**config.mk**
```make
export PLATFORM = ihp-sg13g2
export DESIGN_NAME = game_update_sequencer
export DESIGN_NICKNAME = d
export VERILOG_FILES = /design/src/rtl/game_update_sequencer.sv
export SDC_FILE = /design/constraint.sdc
export NUM_CORES = 1
export LEC_CHECK = 0
export BUFFER_PORTS_ARGS = -buffer_cell sg13g2_buf_1
export CAP_MARGIN = 20
export CORE_MARGIN = 20
export CORE_UTILIZATION = 55
export CTS_CLUSTER_SIZE = 7
export DETAILED_ROUTE_END_ITERATION = 10
export PLACE_DENSITY_LB_ADDON = 0.25
export SLEW_MARGIN = 20
export SYNTH_ARGS = -nofsm -noshare
export SYNTH_HDL_FRONTEND = slang
export SYNTH_SLANG_ARGS = --single-unit
```
**constraint.sdc**
```tcl
create_clock -name clk -period 2 [get_ports clk]
set_input_delay 0.4 -clock clk [delete_from_list [all_inputs] [get_ports clk]]
set_output_delay 0.4 -clock clk [all_outputs]
set_load 0.03 [all_outputs]
```
**src/rtl/game_update_sequencer.sv**
```systemverilog
// Per-frame scheduler: on a qualified frame it walks latch -> pacman -> ghosts -> collision -> commit.
// Moore pulse outputs; each engine handshake is guarded by a per-WAIT timeout.
module game_update_sequencer #(
  parameter int N_GHOSTS       = 4,
  parameter int TICK_DIV       = 1,
  parameter int TIMEOUT_CYCLES = 4096,
  parameter int TICK_W         = 16
) (
  input  logic                      clk,
  input  logic                      rst,
  input  logic                      frame_stb,
  input  logic                      enable,
  input  logic                      clear_err,
  output logic                      input_latch,
  output logic                      pac_start,
  input  logic                      pac_done,
  output logic                      ghost_start,
  output logic [$clog2(N_GHOSTS):0] ghost_idx,
  input  logic                      ghost_done,
  output logic                      coll_start,
  input  logic                      coll_done,
  output logic                      commit,
  output logic                      busy,
  output logic [TICK_W-1:0]         tick_count,
  output logic                      frame_overrun,
  output logic                      timeout_err
);

  localparam int GI_W  = $clog2(N_GHOSTS) + 1;
  localparam int DIV_W = (TICK_DIV > 1) ? $clog2(TICK_DIV) : 1;
  localparam int WC_W  = $clog2(TIMEOUT_CYCLES);
  localparam logic [DIV_W-1:0] DIV_LAST   = DIV_W'(TICK_DIV - 1);
  localparam logic [WC_W-1:0]  WAIT_LAST  = WC_W'(TIMEOUT_CYCLES - 1);
  localparam logic [GI_W-1:0]  GHOST_LAST = GI_W'(N_GHOSTS - 1);

  typedef enum logic [3:0] {
    S_IDLE, S_LATCH, S_PAC_START, S_PAC_WAIT, S_GHOST_START,
    S_GHOST_WAIT, S_COLL_START, S_COLL_WAIT, S_COMMIT
  } state_t;

  state_t            state, state_nxt;
  logic [DIV_W-1:0]  div_cnt;
  logic [WC_W-1:0]   wait_cnt;
  logic              qualified, is_wait, wait_exp;
  logic              tmo_hit, ghost_clr, ghost_inc;

  assign qualified   = frame_stb & enable;
  assign is_wait     = (state == S_PAC_WAIT) || (state == S_GHOST_WAIT) || (state == S_COLL_WAIT);
  assign wait_exp    = (wait_cnt == WAIT_LAST);

  assign input_latch = (state == S_LATCH);
  assign pac_start   = (state == S_PAC_START);
  assign ghost_start = (state == S_GHOST_START);
  assign coll_start  = (state == S_COLL_START);
  assign commit      = (state == S_COMMIT);
  assign busy        = (state != S_IDLE);

  // A done coinciding with expiry takes the normal path, so tmo_hit needs done low.
  always_comb begin
    state_nxt = state;
    tmo_hit   = 1'b0;
    ghost_clr = 1'b0;
    ghost_inc = 1'b0;
    case (state)
      S_IDLE:        if (qualified && (div_cnt == DIV_LAST)) state_nxt = S_LATCH;
      S_LATCH:       state_nxt = S_PAC_START;
      S_PAC_START:   state_nxt = S_PAC_WAIT;
      S_PAC_WAIT: begin
        if (pac_done || wait_exp) begin
          tmo_hit   = ~pac_done;
          ghost_clr = 1'b1;
          state_nxt = S_GHOST_START;
        end
      end
      S_GHOST_START: state_nxt = S_GHOST_WAIT;
      S_GHOST_WAIT: begin
        if (ghost_done || wait_exp) begin
          tmo_hit = ~ghost_done;
          if (ghost_idx == GHOST_LAST) begin
            state_nxt = S_COLL_START;
          end else begin
            ghost_inc = 1'b1;
            state_nxt = S_GHOST_START;
          end
        end
      end
      S_COLL_START:  state_nxt = S_COLL_WAIT;
      S_COLL_WAIT: begin
        if (coll_done || wait_exp) begin
          tmo_hit   = ~coll_done;
          state_nxt = S_COMMIT;
        end
      end
      S_COMMIT:      state_nxt = S_IDLE;
      default:       state_nxt = S_IDLE;
    endcase
  end

  always_ff @(posedge clk) begin
    if (rst) begin
      state         <= S_IDLE;
      div_cnt       <= '0;
      wait_cnt      <= '0;
      ghost_idx     <= '0;
      tick_count    <= '0;
      frame_overrun <= 1'b0;
      timeout_err   <= 1'b0;
    end else begin
      state <= state_nxt;
      if ((state == S_IDLE) && qualified)
        div_cnt <= (div_cnt == DIV_LAST) ? '0 : div_cnt + 1'b1;
      // Leaving a WAIT (or never being in one) restarts the count for the next WAIT.
      wait_cnt <= (is_wait && (state_nxt == state)) ? wait_cnt + 1'b1 : '0;
      if (ghost_clr)
        ghost_idx <= '0;
      else if (ghost_inc)
        ghost_idx <= ghost_idx + 1'b1;
      if (state == S_COMMIT)
        tick_count <= tick_count + 1'b1;
      if (qualified && (state != S_IDLE))
        frame_overrun <= 1'b1;
      else if (clear_err)
        frame_overrun <= 1'b0;
      if (tmo_hit)
        timeout_err <= 1'b1;
      else if (clear_err)
        timeout_err <= 1'b0;
    end
  end

endmodule
```
# [After elaboration in Yosys (flattened, before gate mapping)]
# Index checks and enable logic that the tools add are counted.
[word_totals] reg_bits=38
[op_classes] n_eq_ne=11 muxes=19 reduce_logical=15 add_sub_neg=4 bitwise=6
[ops] cell="$pmux W4 S8" n=1
[ops] cell="$add A16 B1 Y16 const B" n=1
[ops] cell="$eq A4 B3 Y1 const B" n=4
[ops] cell="$mux W4" n=4
[ops] cell="$add A12 B1 Y12 const B" n=1
[ops] cell="$eq A12 B12 Y1 const B" n=1
[ops] cell="$mux W1" n=12
[ops] cell="$eq A4 B2 Y1 const B" n=2
[ops] cell="$logic_or A1 B1 Y1" n=5
[ops] cell="$not A1 Y1" n=5
[ops] cell="$eq A4 B1 Y1 const B" n=1
[ops] cell="$eq A4 B4 Y1" n=1
[ops] cell="$eq A4 B4 Y1 const B" n=1
[ops] cell="$logic_and A1 B1 Y1" n=4
[ops] cell="$logic_not A4 Y1" n=1
[ops] cell="$reduce_bool A2 Y1" n=2
[ops] cell="$reduce_bool A4 Y1" n=1
[ops] cell="$reduce_or A2 Y1" n=2
[ops] cell="$add A3 B1 Y3 const B" n=1
[ops] cell="$eq A3 B2 Y1 const B" n=1
[ops] cell="$pmux W1 S3" n=1
[ops] cell="$mux W2" n=1
[ops] cell="$add A1 B1 Y1 const B" n=1
[ops] cell="$and A1 B1 Y1" n=1

# [Logic depth before layout (Yosys ltp)]
# Gate-level depths: netlist (run 1).
[depth] word_depth=8 depth_mapped=7 depth_no_buf=5

# [Worst setup path after synthesis (run 1)]
# OpenSTA, ideal clock, no wires.
[synth_timing] path_type="input-to-reg" start="input pac_done" end="register wait_cnt[8]" cell_stages=6 arrival_ps=1055 setup_slack_ps=824 n_path_buf=1 cell_sequence="mux2_2 -> nor3_2 -> or2_2 -> nand4_1 -> buf_4 -> nor2_1"
[synth_via] elab_chain_cells=7
[synth_lines] item="from (decl)" line_no="16" rtl="input logic pac_done,"
[synth_lines] item="$logic_or A1 B1 Y1" line_no="69" rtl="if (pac_done || wait_exp) begin"
[synth_lines] item="$mux W4" line_no="69"
[synth_lines] item="$pmux W4 S8" line_no="64" rtl="case (state)"
[synth_lines] item="$eq A4 B4 Y1" line_no="113" rtl="wait_cnt <= (is_wait && (state_nxt == state)) ? wait_cnt + 1'b1 : '0;"
[synth_lines] item="$logic_and A1 B1 Y1" line_no="113"
[synth_lines] item="$not A1 Y1 (no source line)"
[synth_lines] item="$reduce_or A2 Y1 (no source line)"
[synth_lines] item="to (signal assigned)" line_no="113"
[synth_lines] item="to (decl)" line_no="43" rtl="logic [WC_W-1:0] wait_cnt;"
# Every way passes these cells.
# A chain may end at the register's enable or synchronous reset.

# [Worst setup path after layout (run 1)]
[layout_timing] start="register state[3]" end="output commit"
[layout_via] elab_chain_cells=1
[layout_lines] item="from (decl)" line_no="41" rtl="state_t state, state_nxt;"
[layout_lines] item="from (signal assigned)" line_no="109" rtl="state <= state_nxt;"
[layout_lines] item="$eq A4 B4 Y1" line_no="55" rtl="assign commit = (state == S_COMMIT);"
[layout_lines] item="to (decl)" line_no="22" rtl="output logic commit,"
# Every way passes these cells.

==> results of run 1 <==
==> where the power goes <==
part	switching, mW	internal, mW
combinational	0.0389	0.0173
clock	0.162	0.169
sequential	0.00366	1.01
==> metal layers <==
| metal | GRT usage [%] | routed length [um] |
|---|---|---|
| Metal4 | 0 | 60 |
| Metal2 | 14.8 | 3040 |
| Metal3 | 9.44 | 2490 |
| Metal5 | 0 | 0 |
==> worst paths after layout <==
path | start | end | slack (ns) | depth (start not counted)
setup / recovery | state[3] | commit | 0.44 | 4
hold / removal | ghost_idx[2] | ghost_idx[2] | 0.31 | 1
setup reg to reg | state[2] | wait_cnt[6] | 0.50 | 7
hold reg to reg | ghost_idx[2] | ghost_idx[2] | 0.31 | 1
==> layout by cell type (no fill, tap or decap), drive strengths merged, types with 4 or more instances in the layout <==
master   n
a21oi    9
and2     4
and4     4
buf     51
dfrbpq  37
inv      6
nand2   19
nand2b   5
nand3   12
nand4    5
nor2    37
nor3    13
tiehi   37
xnor2    9
xor2    18
==> through the flow <==
step | instance area (um^2) | setup WS, ns
final | 4100 | 0.436
after CTS | 4100 | 0.417
after detailed placement | 3950 | 0.448
after global routing | 4100 | 0.311
after floorplan | 3750 | 0.824
after global placement | 3950 | 0.485
==> cell families after synthesis <==
group / share of synthesized area, %
buffers and inverters: 3.49
AO/OA/AOI/OAI: 3.80
XOR/XNOR: 11.2
other: 0.208
flip-flops: 52.0
AND/OR/NAND/NOR: 28.7
multiplexers: 0.572
==> sequential cells by signal (all words and copies together) (netlist names) <==
| signal | cells |
|---|---|
| ghost_idx | 3 |
| wait_cnt | 12 |
| timeout_err | 1 |
| state | 4 |
| frame_overrun | 1 |
| tick_count | 16 |
==> cell type report <==
class | instances | area (um^2)
Timing Repair Buffer | 42 | 305
Multi-Input combinational cell | 154 | 1550
Clock buffer | 9 | 131
Tie cell | 37 | 269
Inverter | 3 | 16.3
Clock inverter | 3 | 16.3
Sequential cell | 37 | 1810
Fill cell | 318 | 1890
==> metrics.md, run 1 <==
| Metric | Value |
|---|---|
| Status | completed |
| DR pass1 iterations | 4 |
| Fin crit period | 1.56 ns |
| Die X | 120 um |
| Delay-heaviest family, CP | buffers and inverters |
| Number of routed nets with antenna violations | 0 |
| Overflow after GRT | 0 |
| Mapped Area | 3490 um^2 |
| CP max stage cell | dfrbpq_1 |
| Post-Route Skew | 0.00365 ns |
| # diodes | 0 |
| Non-Filler Instances | 285 |
| Worst Path Arrival | 1.16 ns |
| Initial antenna violation count | 0 |
| Buf/Inv on CP | 2 |
| Routability Congestion | roughly 0.51 |
| Least-Margin Pin Slew | 0.329 ns |
| Most common cell on crit path | buf_1 |
| Worst-skew pair later-pin latency | 0.22 ns |
| # H-tree levels | 3 |
| Largest area contributor in the netlist | dfrbpq_1 |
| Seq cells post-synth | 37 |
| Max Buffers Root-to-Sink | 2 |
| Warnings from Yosys | 1 |
| Slew Limit Fails | 0 |
| Final Util | between 60% and 70% |
| WL final | 5590 um |
| Top cells by count, synth | dfrbpq_1, nor2_1, nand2_1 |
| Yosys cell types | 29 |
| Total GRT Usage | under 10% |
| Clock sinks | 37 |
| Cells along the critical path | buf_1 > nand2b_1 > nor2_1 > buf_1 |
| Final period utilization | 78.2% |
| Initial Util | between 50% and 60% |
| Vias in the first global route | 1583 |
| Worst vdd rail ir drop | 2450 uV |
| Slowest stage delay, CP | 0.21 ns |
| Max-fanout violation count | 0 |
| Vias | 1490 |
| Post-CTS sizing | 0 |
| Area Growth Syn to Fin | 17.4% |
| Worst-path clk slew | 0.04 ns |
| First-pass GRT wire length | 9190 um |
| Std-Cell Core Area | 5990 um^2 |
| Largest fanout on the critical path | 8 |
| Die H | 120 um |
| Max-cap violations | 0 |
| Vias per cell | around 5.2 |
| CTS Buf Count | 9 |
| Root Driver | buf_4 |
| DRC | 0 |
| Final Setup Violations | 0 |
| Row count | 20 |
| Setup Crit Path Kind | reg2out |
| Primary FF master, synth | dfrbpq_1 |
| Slew HR | 86.9% |
| IO Port Bufs | 34 |
| Tot Pwr | around 1.4 mW |
| Unrepaired setup endpoints after global routing | false |
| DR iter-0 viols | 46 |
| Leak | about 130 nW |
| Worst Path Required | 1.60 ns |
| IO Count | 35 |
| Nets | 292 |
| Avg Cell Area, Syn | around 17 um^2 |
| Top cell type's share of synthesized area | slightly above 50% |
| HP Class | reg2reg |
| Syn Inst Count | 202 |
| Detailed Place HPWL | 4460 um |
| Startpoint types | flop |
| Largest net degree at the start of global routing | 9 |
| CTS tree | done |
| DP Cell Count | between 200 and 300 |
| Tap cells | 0 |
| Share of layout cells above drive strength 1 | 5.26% |
| DR WL/cell | 19.6 um |
| Crit. End Element | primary output |
| Power per cell area | 341 nW/um^2 |
| Seq/Total Area, Yosys | 52.0% |
| Setup total negative slack | 0 ns |
| CTS Hold Bufs | 0 |
| Synth area leaders | dfrbpq_1, nor2_1, xor2_1 |
| Final hold violation count | 0 |
| Peak Freq | 640 MHz |
| Fin Hold WS | around 0.31 ns |
| Die footprint | 14300 um^2 |
| Post-CTS Setup Inserts | 0 |
Note: power is estimated with default switching activity, not from simulation.
==> inputs of run 2 (changes only) <==
--- a/config.mk
+++ b/config.mk
@@ -5,10 +5,11 @@
 export SDC_FILE = /design/constraint.sdc
 export NUM_CORES = 1
 export LEC_CHECK = 0
+export ABC_AREA = 1
 export BUFFER_PORTS_ARGS = -buffer_cell sg13g2_buf_1
 export CAP_MARGIN = 20
 export CORE_MARGIN = 20
-export CORE_UTILIZATION = 55
+export CORE_UTILIZATION = 50
 export CTS_CLUSTER_SIZE = 7
 export DETAILED_ROUTE_END_ITERATION = 10
 export PLACE_DENSITY_LB_ADDON = 0.25
==> constraint.sdc (replaced) <==
create_clock -name clk -period 1.4 [get_ports clk]
set_input_delay 0.28 -clock clk [delete_from_list [all_inputs] [get_ports clk]]
set_output_delay 0.28 -clock clk [all_outputs]
set_load 0.03 [all_outputs]
==> metrics.md, run 2 <==
| Metric | Value |
|---|---|
| Final period utilization | 105% |
| Worst setup margin | -0.0722 ns (-0.509 ns) |
| Initial Util | 54.2% (-4.0 points) |
| Unrepaired setup endpoints after global routing | true |
| Overflow after GRT | 0 (unchanged) |
| Top cell type's share of synthesized area | 54.5% (+2.5 points) |
| Tap cells | 0 (unchanged) |
| Total GRT Usage | 5.95% (+0.052 points) |
| Die footprint | 14800 um^2 (+3.3%) |
| Synthesized-area fraction occupied by and/or/nand/nor cells | 31.8% (+3.1 points) |
| Commonest non-fill, non-tap cell in the layout | buf_1 |
| IO Count | 35 (unchanged) |
| Nets | 356 (+22%) |
| Final Setup Violations | 15 (+15) |
| Tot Pwr | 2.09 mW (+49%) |
| Root Driver | buf_4 |
| CTS tree | done |
| Crit. End Element | flop |
| Top reg by flops | tick_count |
| Detailed Place HPWL | 4630 um (+3.9%) |
| Metal2 wire length | 3370 um (+11%) |
| Warnings from Yosys | 1 (unchanged) |
| Failing checks | setup timing |
| Worst Path Arrival | 1.58 ns (+0.42 ns) |
| Row count | 20 (unchanged) |
| Largest area contributor in the netlist | dfrbpq_1 |
| Setup total negative slack | -0.800 ns (-0.800 ns) |
| # diodes | 0 (unchanged) |
| Compound-Gate Fraction of Synth Area | 4.36% (+0.57 points) |
| Largest fanout on the critical path | 8 (unchanged) |
| Peak Freq | 679 MHz |
| Post-Route Skew | 0.00637 ns (+0.00272 ns) |
| Vias | 1623 (+8.9%) |
| Primary FF master, synth | dfrbpq_1 |
| Max Buffers Root-to-Sink | 2 (unchanged) |
| DR WL/cell | 17.2 um (-12%) |
| DRC | 0 (unchanged) |
| Max-cap violations | 0 (unchanged) |
| Mapped Area | 3330 um^2 (-4.6%) |
| Synth area leaders | dfrbpq_1, nor2_1, nor3_1 |
| First-pass GRT wire length | 9490 um (+3.3%) |
| DR WL Metal4 | 141 um (+140%) |
| Setup Crit Path Kind | reg2reg |
| Area Growth Syn to Fin | 35.6% |
| Max-fanout violation count | 0 (unchanged) |
| Largest net degree at the start of global routing | 9 (unchanged) |
| WL Metal3 | 2560 um (+3.0%) |
| Least-Margin Pin Slew | 0.206 ns (-0.123 ns) |
| Placement-stage cell area | 4140 um^2 (+4.8%) |
| Syn Inst Count | 214 (+5.9%) |
| Fillers | 304 (-4.4%) |
| Most frequent cells in the layout | buf_1, tiehi, dfrbpq_1 |
| HP Class | in2reg |
| Seq/Total Area, Yosys | 54.5% (+2.5 points) |
| Die H | 122 um (+1.6%) |
| Leak | 119 nW (-7.6%) |
| Worst vdd rail ir drop | 3670 uV (+50%) |
| Slew Limit Fails | 0 (unchanged) |
| Vias per cell | 4.61 (-12%) |
| Vias in the first global route | 1653 (+4.4%) |
| Startpoint types | flop |
| Routability Congestion | 0.504 (-0.53%) |
| DR pass1 iterations | 4 (unchanged) |
| Initial antenna violation count | 0 (unchanged) |
| Std-Cell Core Area | 6130 um^2 (+2.4%) |
| Status | complete, but fails checks |
| Post-synthesis mux area share | 0% (-0.57 points) |
| Yosys cell types | 23 (-21%) |
| Final hold violation count | 0 (unchanged) |
| CTS Buf Count | 9 (unchanged) |
| XOR/XNOR Fraction of Synth Area | 3.06% (-8.2 points) |
| Slew HR | 91.8% (+4.9 points) |
| Worst-path clk slew | 0.04 ns (about the same) |
| Power per cell area | 463 nW/um^2 (+36%) |
| Top flop regs | tick_count: 16 flops, wait_cnt: 12 flops, state: 4 flops |
| Uppermost layer routed | Metal4 |
| DR iter-0 viols | 68 (+48%) |
| Worst Path Required | 1.51 ns (-0.09 ns) |
| WL final | 6070 um (+8.6%) |
| Share of layout cells above drive strength 1 | 14.8% (+9.5 points) |
| Avg Cell Area, Syn | 15.5 um^2 (-10%) |
| Top cells by count, synth | dfrbpq_1, nor2_1, inv_1 |
| Max reg flops | 16 (unchanged) |
| Die X | 122 um (+1.6%) |
| # H-tree levels | 3 (unchanged) |
| Seq cells post-synth | 37 (unchanged) |
| Design area | 4510 um^2 (+10%) |
| Clock sinks | 37 (unchanged) |
| Number of routed nets with antenna violations | 0 (unchanged) |
| Worst-skew pair later-pin latency | 0.22 ns (about the same) |
| Fin crit period | 1.47 ns |
| Largest family of logic cells by synthesized area | simple AND/OR/NAND/NOR gates |
| IO Port Bufs | 34 (unchanged) |
| Top-count cell post-synth | dfrbpq_1 |
[run 2: layout make-up]
class	count	area [um^2]	area share, %
tie	37	269	5.95
clock buffer	12	152	3.38
inverter	30	172	3.82
clock inverter	3	16.3	0.362
multi-input combinational	143	1380	30.6
timing repair buffer	90	699	15.5
sequential	37	1820	40.4
[run 2: what timing repair did]
| item | in CTS | in global routing |
|---|---|---|
| hold buffers | 0 | 0 |
| gates resized for setup | 3 | 19 |
| setup buffers | 11 | 6 |
| pin swaps | 7 | 9 |
| endpoints found under the setup margin | 14 | 26 |
[run 2: worst max-delay path, cell delays in order (launching register included)]
cell      delay [ns]
dfrbpq_1        0.19
inv_1           0.05
nor3_2          0.12
nand4_1         0.16
nor3_2          0.11
nand4_1         0.13
buf_4           0.12
nand2_2         0.03
nand2b_1        0.07
nor2_2          0.07
nand3_1         0.09
nand2_2         0.08
buf_8           0.10
nor2b_1         0.03
[run 2: metrics by stage]
stage               setup slack, ns  hold slack (ns)  util, %  instances
floorplan                    -0.252            0.306        -        250
global placement            -0.0641            0.293     67.5        320
detailed placement          -0.0898            0.300     67.5        320
CTS                         -0.0771            0.227     71.7        346
global route                 -0.235            0.235     73.6        352
finish                      -0.0722            0.231     73.6        352
[run 2: worst paths after layout]
path	start	slack [ns]	end	cells past startpoint
setup reg to reg	wait_cnt[2]	-0.07	wait_cnt[4]	13
hold reg to reg	timeout_err	0.31	timeout_err	2
setup / recovery	wait_cnt[2]	-0.07	wait_cnt[4]	13
hold / removal	rst	0.23	tick_count[6]	2
[run 2: kinds of logic after synthesis]
group	count (synthesis)
other	1
buffers and inverters	33
AND/OR/NAND/NOR	120
AO/OA/AOI/OAI	16
flip-flops	37
XOR/XNOR	7
[run 2: report_power, final]
group | internal [mW] | total (mW) | switching [mW]
Sequential | 1.44 | 1.45 | 0.00447
Clock | 0.266 | 0.515 | 0.249
Combinational | 0.0403 | 0.124 | 0.0837
[run 2: per-layer routing]
layer,GRT usage [%],vias up
Metal4,0,0
Metal1,-,956
Metal3,9.39,30
Metal2,15.1,637
Metal5,0,-
==> inputs of run 3 (changes only) <==
--- a/config.mk
+++ b/config.mk
@@ -5,7 +5,6 @@
 export SDC_FILE = /design/constraint.sdc
 export NUM_CORES = 1
 export LEC_CHECK = 0
-export ABC_AREA = 1
 export BUFFER_PORTS_ARGS = -buffer_cell sg13g2_buf_1
 export CAP_MARGIN = 20
 export CORE_MARGIN = 20
==> metrics.md, run 3 (synthesis results as in run 1) <==
| Metric | Value |
|---|---|
| IO Port Bufs | 34 (unchanged) |
| Max-fanout violation count | 0 (unchanged) |
| Slew HR | 90.1% (-1.7 points) |
| Initial Util | 52.9% (-1.3 points) |
| Total GRT Usage | 5.23% (-0.71 points) |
| First-pass GRT wire length | 8980 um (-5.4%) |
| Worst-path clk slew | 0.04 ns (about the same) |
| Top reg by flops | tick_count |
| Die X | 124 um (+1.6%) |
| Cells along the critical path | and4_1 > nand2_1 > or4_1 > nand4_1 > buf_1 > nor2_1 |
| Area Growth Syn to Fin | 18.6% |
| Worst Path Required | 1.50 ns (about the same) |
| Slew Limit Fails | 0 (unchanged) |
| Row count | 21 (+5.0%) |
| Die H | 124 um (+1.6%) |
| Slowest stage delay, CP | 0.25 ns (+0.06 ns) |
| Post-Route Skew | 0.00359 ns (-0.00278 ns) |
| Final hold violation count | 0 (unchanged) |
| Overflow after GRT | 0 (unchanged) |
| Setup Crit Path Kind | reg2reg |
| Std-Cell Core Area | 6590 um^2 (+7.5%) |
| Metal2 wire length | 3090 um (-8.2%) |
| Tap cells | 0 (unchanged) |
| DRC | 0 (unchanged) |
| Commonest non-fill, non-tap cell in the layout | buf_1 |
| Worst Path Arrival | 1.35 ns (-0.23 ns) |
| Max Buffers Root-to-Sink | 2 (unchanged) |
| Most frequent cells in the layout | buf_1, dfrbpq_1, tiehi |
| Crit. End Element | flop |
| DR WL/cell | 18.7 um (+8.4%) |
| Largest net degree at the start of global routing | 9 (unchanged) |
| WL Metal3 | 2260 um (-12%) |
| IO Count | 35 (unchanged) |
| DR iter-0 viols | 43 (-37%) |
| Status | completed |
| # H-tree levels | 3 (unchanged) |
| Startpoint types | flop |
| Die footprint | 15300 um^2 (+3.3%) |
| Leak | 164 nW (+37%) |
| Detailed Place HPWL | 4300 um (-7.0%) |
| Setup total negative slack | 0 ns (+0.800 ns) |
| Final period utilization | 89.6% (-16 points) |
| Unrepaired setup endpoints after global routing | false |
| CTS Buf Count | 9 (unchanged) |
| CTS tree | done |
| Vias per cell | 5.10 (+11%) |
| Share of layout cells above drive strength 1 | 5.52% (-9.3 points) |
| DR WL Metal4 | 74 um (-48%) |
| Worst setup margin | 0.145 ns (+0.218 ns) |
| Dpl ws | 0.101 ns (+0.190 ns) |
| HP Class | in2reg |
| Number of routed nets with antenna violations | 0 (unchanged) |
| CP max stage cell | dfrbpq_1 |
| Largest fanout on the critical path | 8 (unchanged) |
| Vias in the first global route | 1541 (-6.8%) |
| Post-CTS Setup Inserts | 0 (-11) |
| Worst-skew pair later-pin latency | 0.22 ns (about the same) |
| Vias | 1479 (-8.9%) |
| Max reg flops | 16 (unchanged) |
| Worst vdd rail ir drop | 2960 uV (-19%) |
| DR pass1 iterations | 4 (unchanged) |
| Power per cell area | 484 nW/um^2 (+4.7%) |
| # diodes | 0 (unchanged) |
| Peak Freq | 797 MHz (+17%) |
| Least-Margin Pin Slew | 0.248 ns (+0.0420 ns) |
| Clock sinks | 37 (unchanged) |
| Routability Congestion | 0.534 (+6.0%) |
| Root Driver | buf_4 |
| WL final | 5420 um (-11%) |
| Max-cap violations | 0 (unchanged) |
| Final Setup Violations | 0 (-15) |
| Fin crit period | 1.25 ns (-0.218 ns) |
| Initial antenna violation count | 0 (unchanged) |
| Nets | 297 (-17%) |
| Top flop regs | tick_count: 16 flops, wait_cnt: 12 flops, state: 4 flops |
run 3: cell count changes in the layout (fill, tap and decap cells not counted), moves of 7 or more:
cell	change
buf_1	-40
nand2_2	-7
xor2_1	+14
nor2b_1	-14
nor3_1	-7
nor2_1	+10
nand2_1	+7
inv_1	-22
run 3: power breakdown:
part           internal (mW)  switching (mW)
clock network          0.242           0.239
logic                 0.0249          0.0544
registers               1.44         0.00666
total                   1.70           0.300
run 3: repair_timing:
item | 4_1_cts | 5_1_grt
hold buffers | 0 | 0
endpoints found under the setup margin | 0 | 1
gates resized for setup | 0 | 1
run 3: stage by stage:
stage / cells / power, mW / hold WS, ns / instance area (um^2) / util [%]
6_report: 290 / 2.00 / 0.271 / 4140 / 62.7
3_3_place_gp: 278 / 1.54 / 0.287 / 3980 / 60.4
2_1_floorplan: 238 / 1.52 / 0.291 / 3750 / -
4_1_cts: 290 / 2.02 / 0.261 / 4130 / 62.7
3_5_place_dp: 278 / 1.54 / 0.285 / 3980 / 60.4
5_1_grt: 290 / 2.07 / 0.248 / 4140 / 62.7
run 3: per-layer routing:
layer / global-route usage, % / part of all wire, %
Metal2: 13.7 / 57
Metal3: 7.93 / 42
Metal4: 0 / 1.4
Metal5: 0 / 0
run 3: final timing paths:
| path | startpoint | to | slack [ns] | cells after the start |
|---|---|---|---|---|
| setup / recovery | wait_cnt[0] | wait_cnt[11] | 0.15 | 6 |
| hold / removal | enable | frame_overrun | 0.27 | 3 |
| setup reg to reg | wait_cnt[0] | wait_cnt[11] | 0.15 | 6 |
| hold reg to reg | ghost_idx[2] | ghost_idx[2] | 0.30 | 1 |
run 3: layout make-up:
type                    count  area, um^2
clock buffers               9         131
clock inverters             3        16.3
fillers                   362        2460
inverters                   3        16.3
multi-input cells         154        1550
flip-flops and latches     37        1810
tie cells                  37         269
repair buffers             47         341
run 3: critical path: cells and delay by family, from the launching register on:
family        cells  cell delay [ns]
simple gates      5             0.72
flops             1             0.25
buf+inv           1             0.17
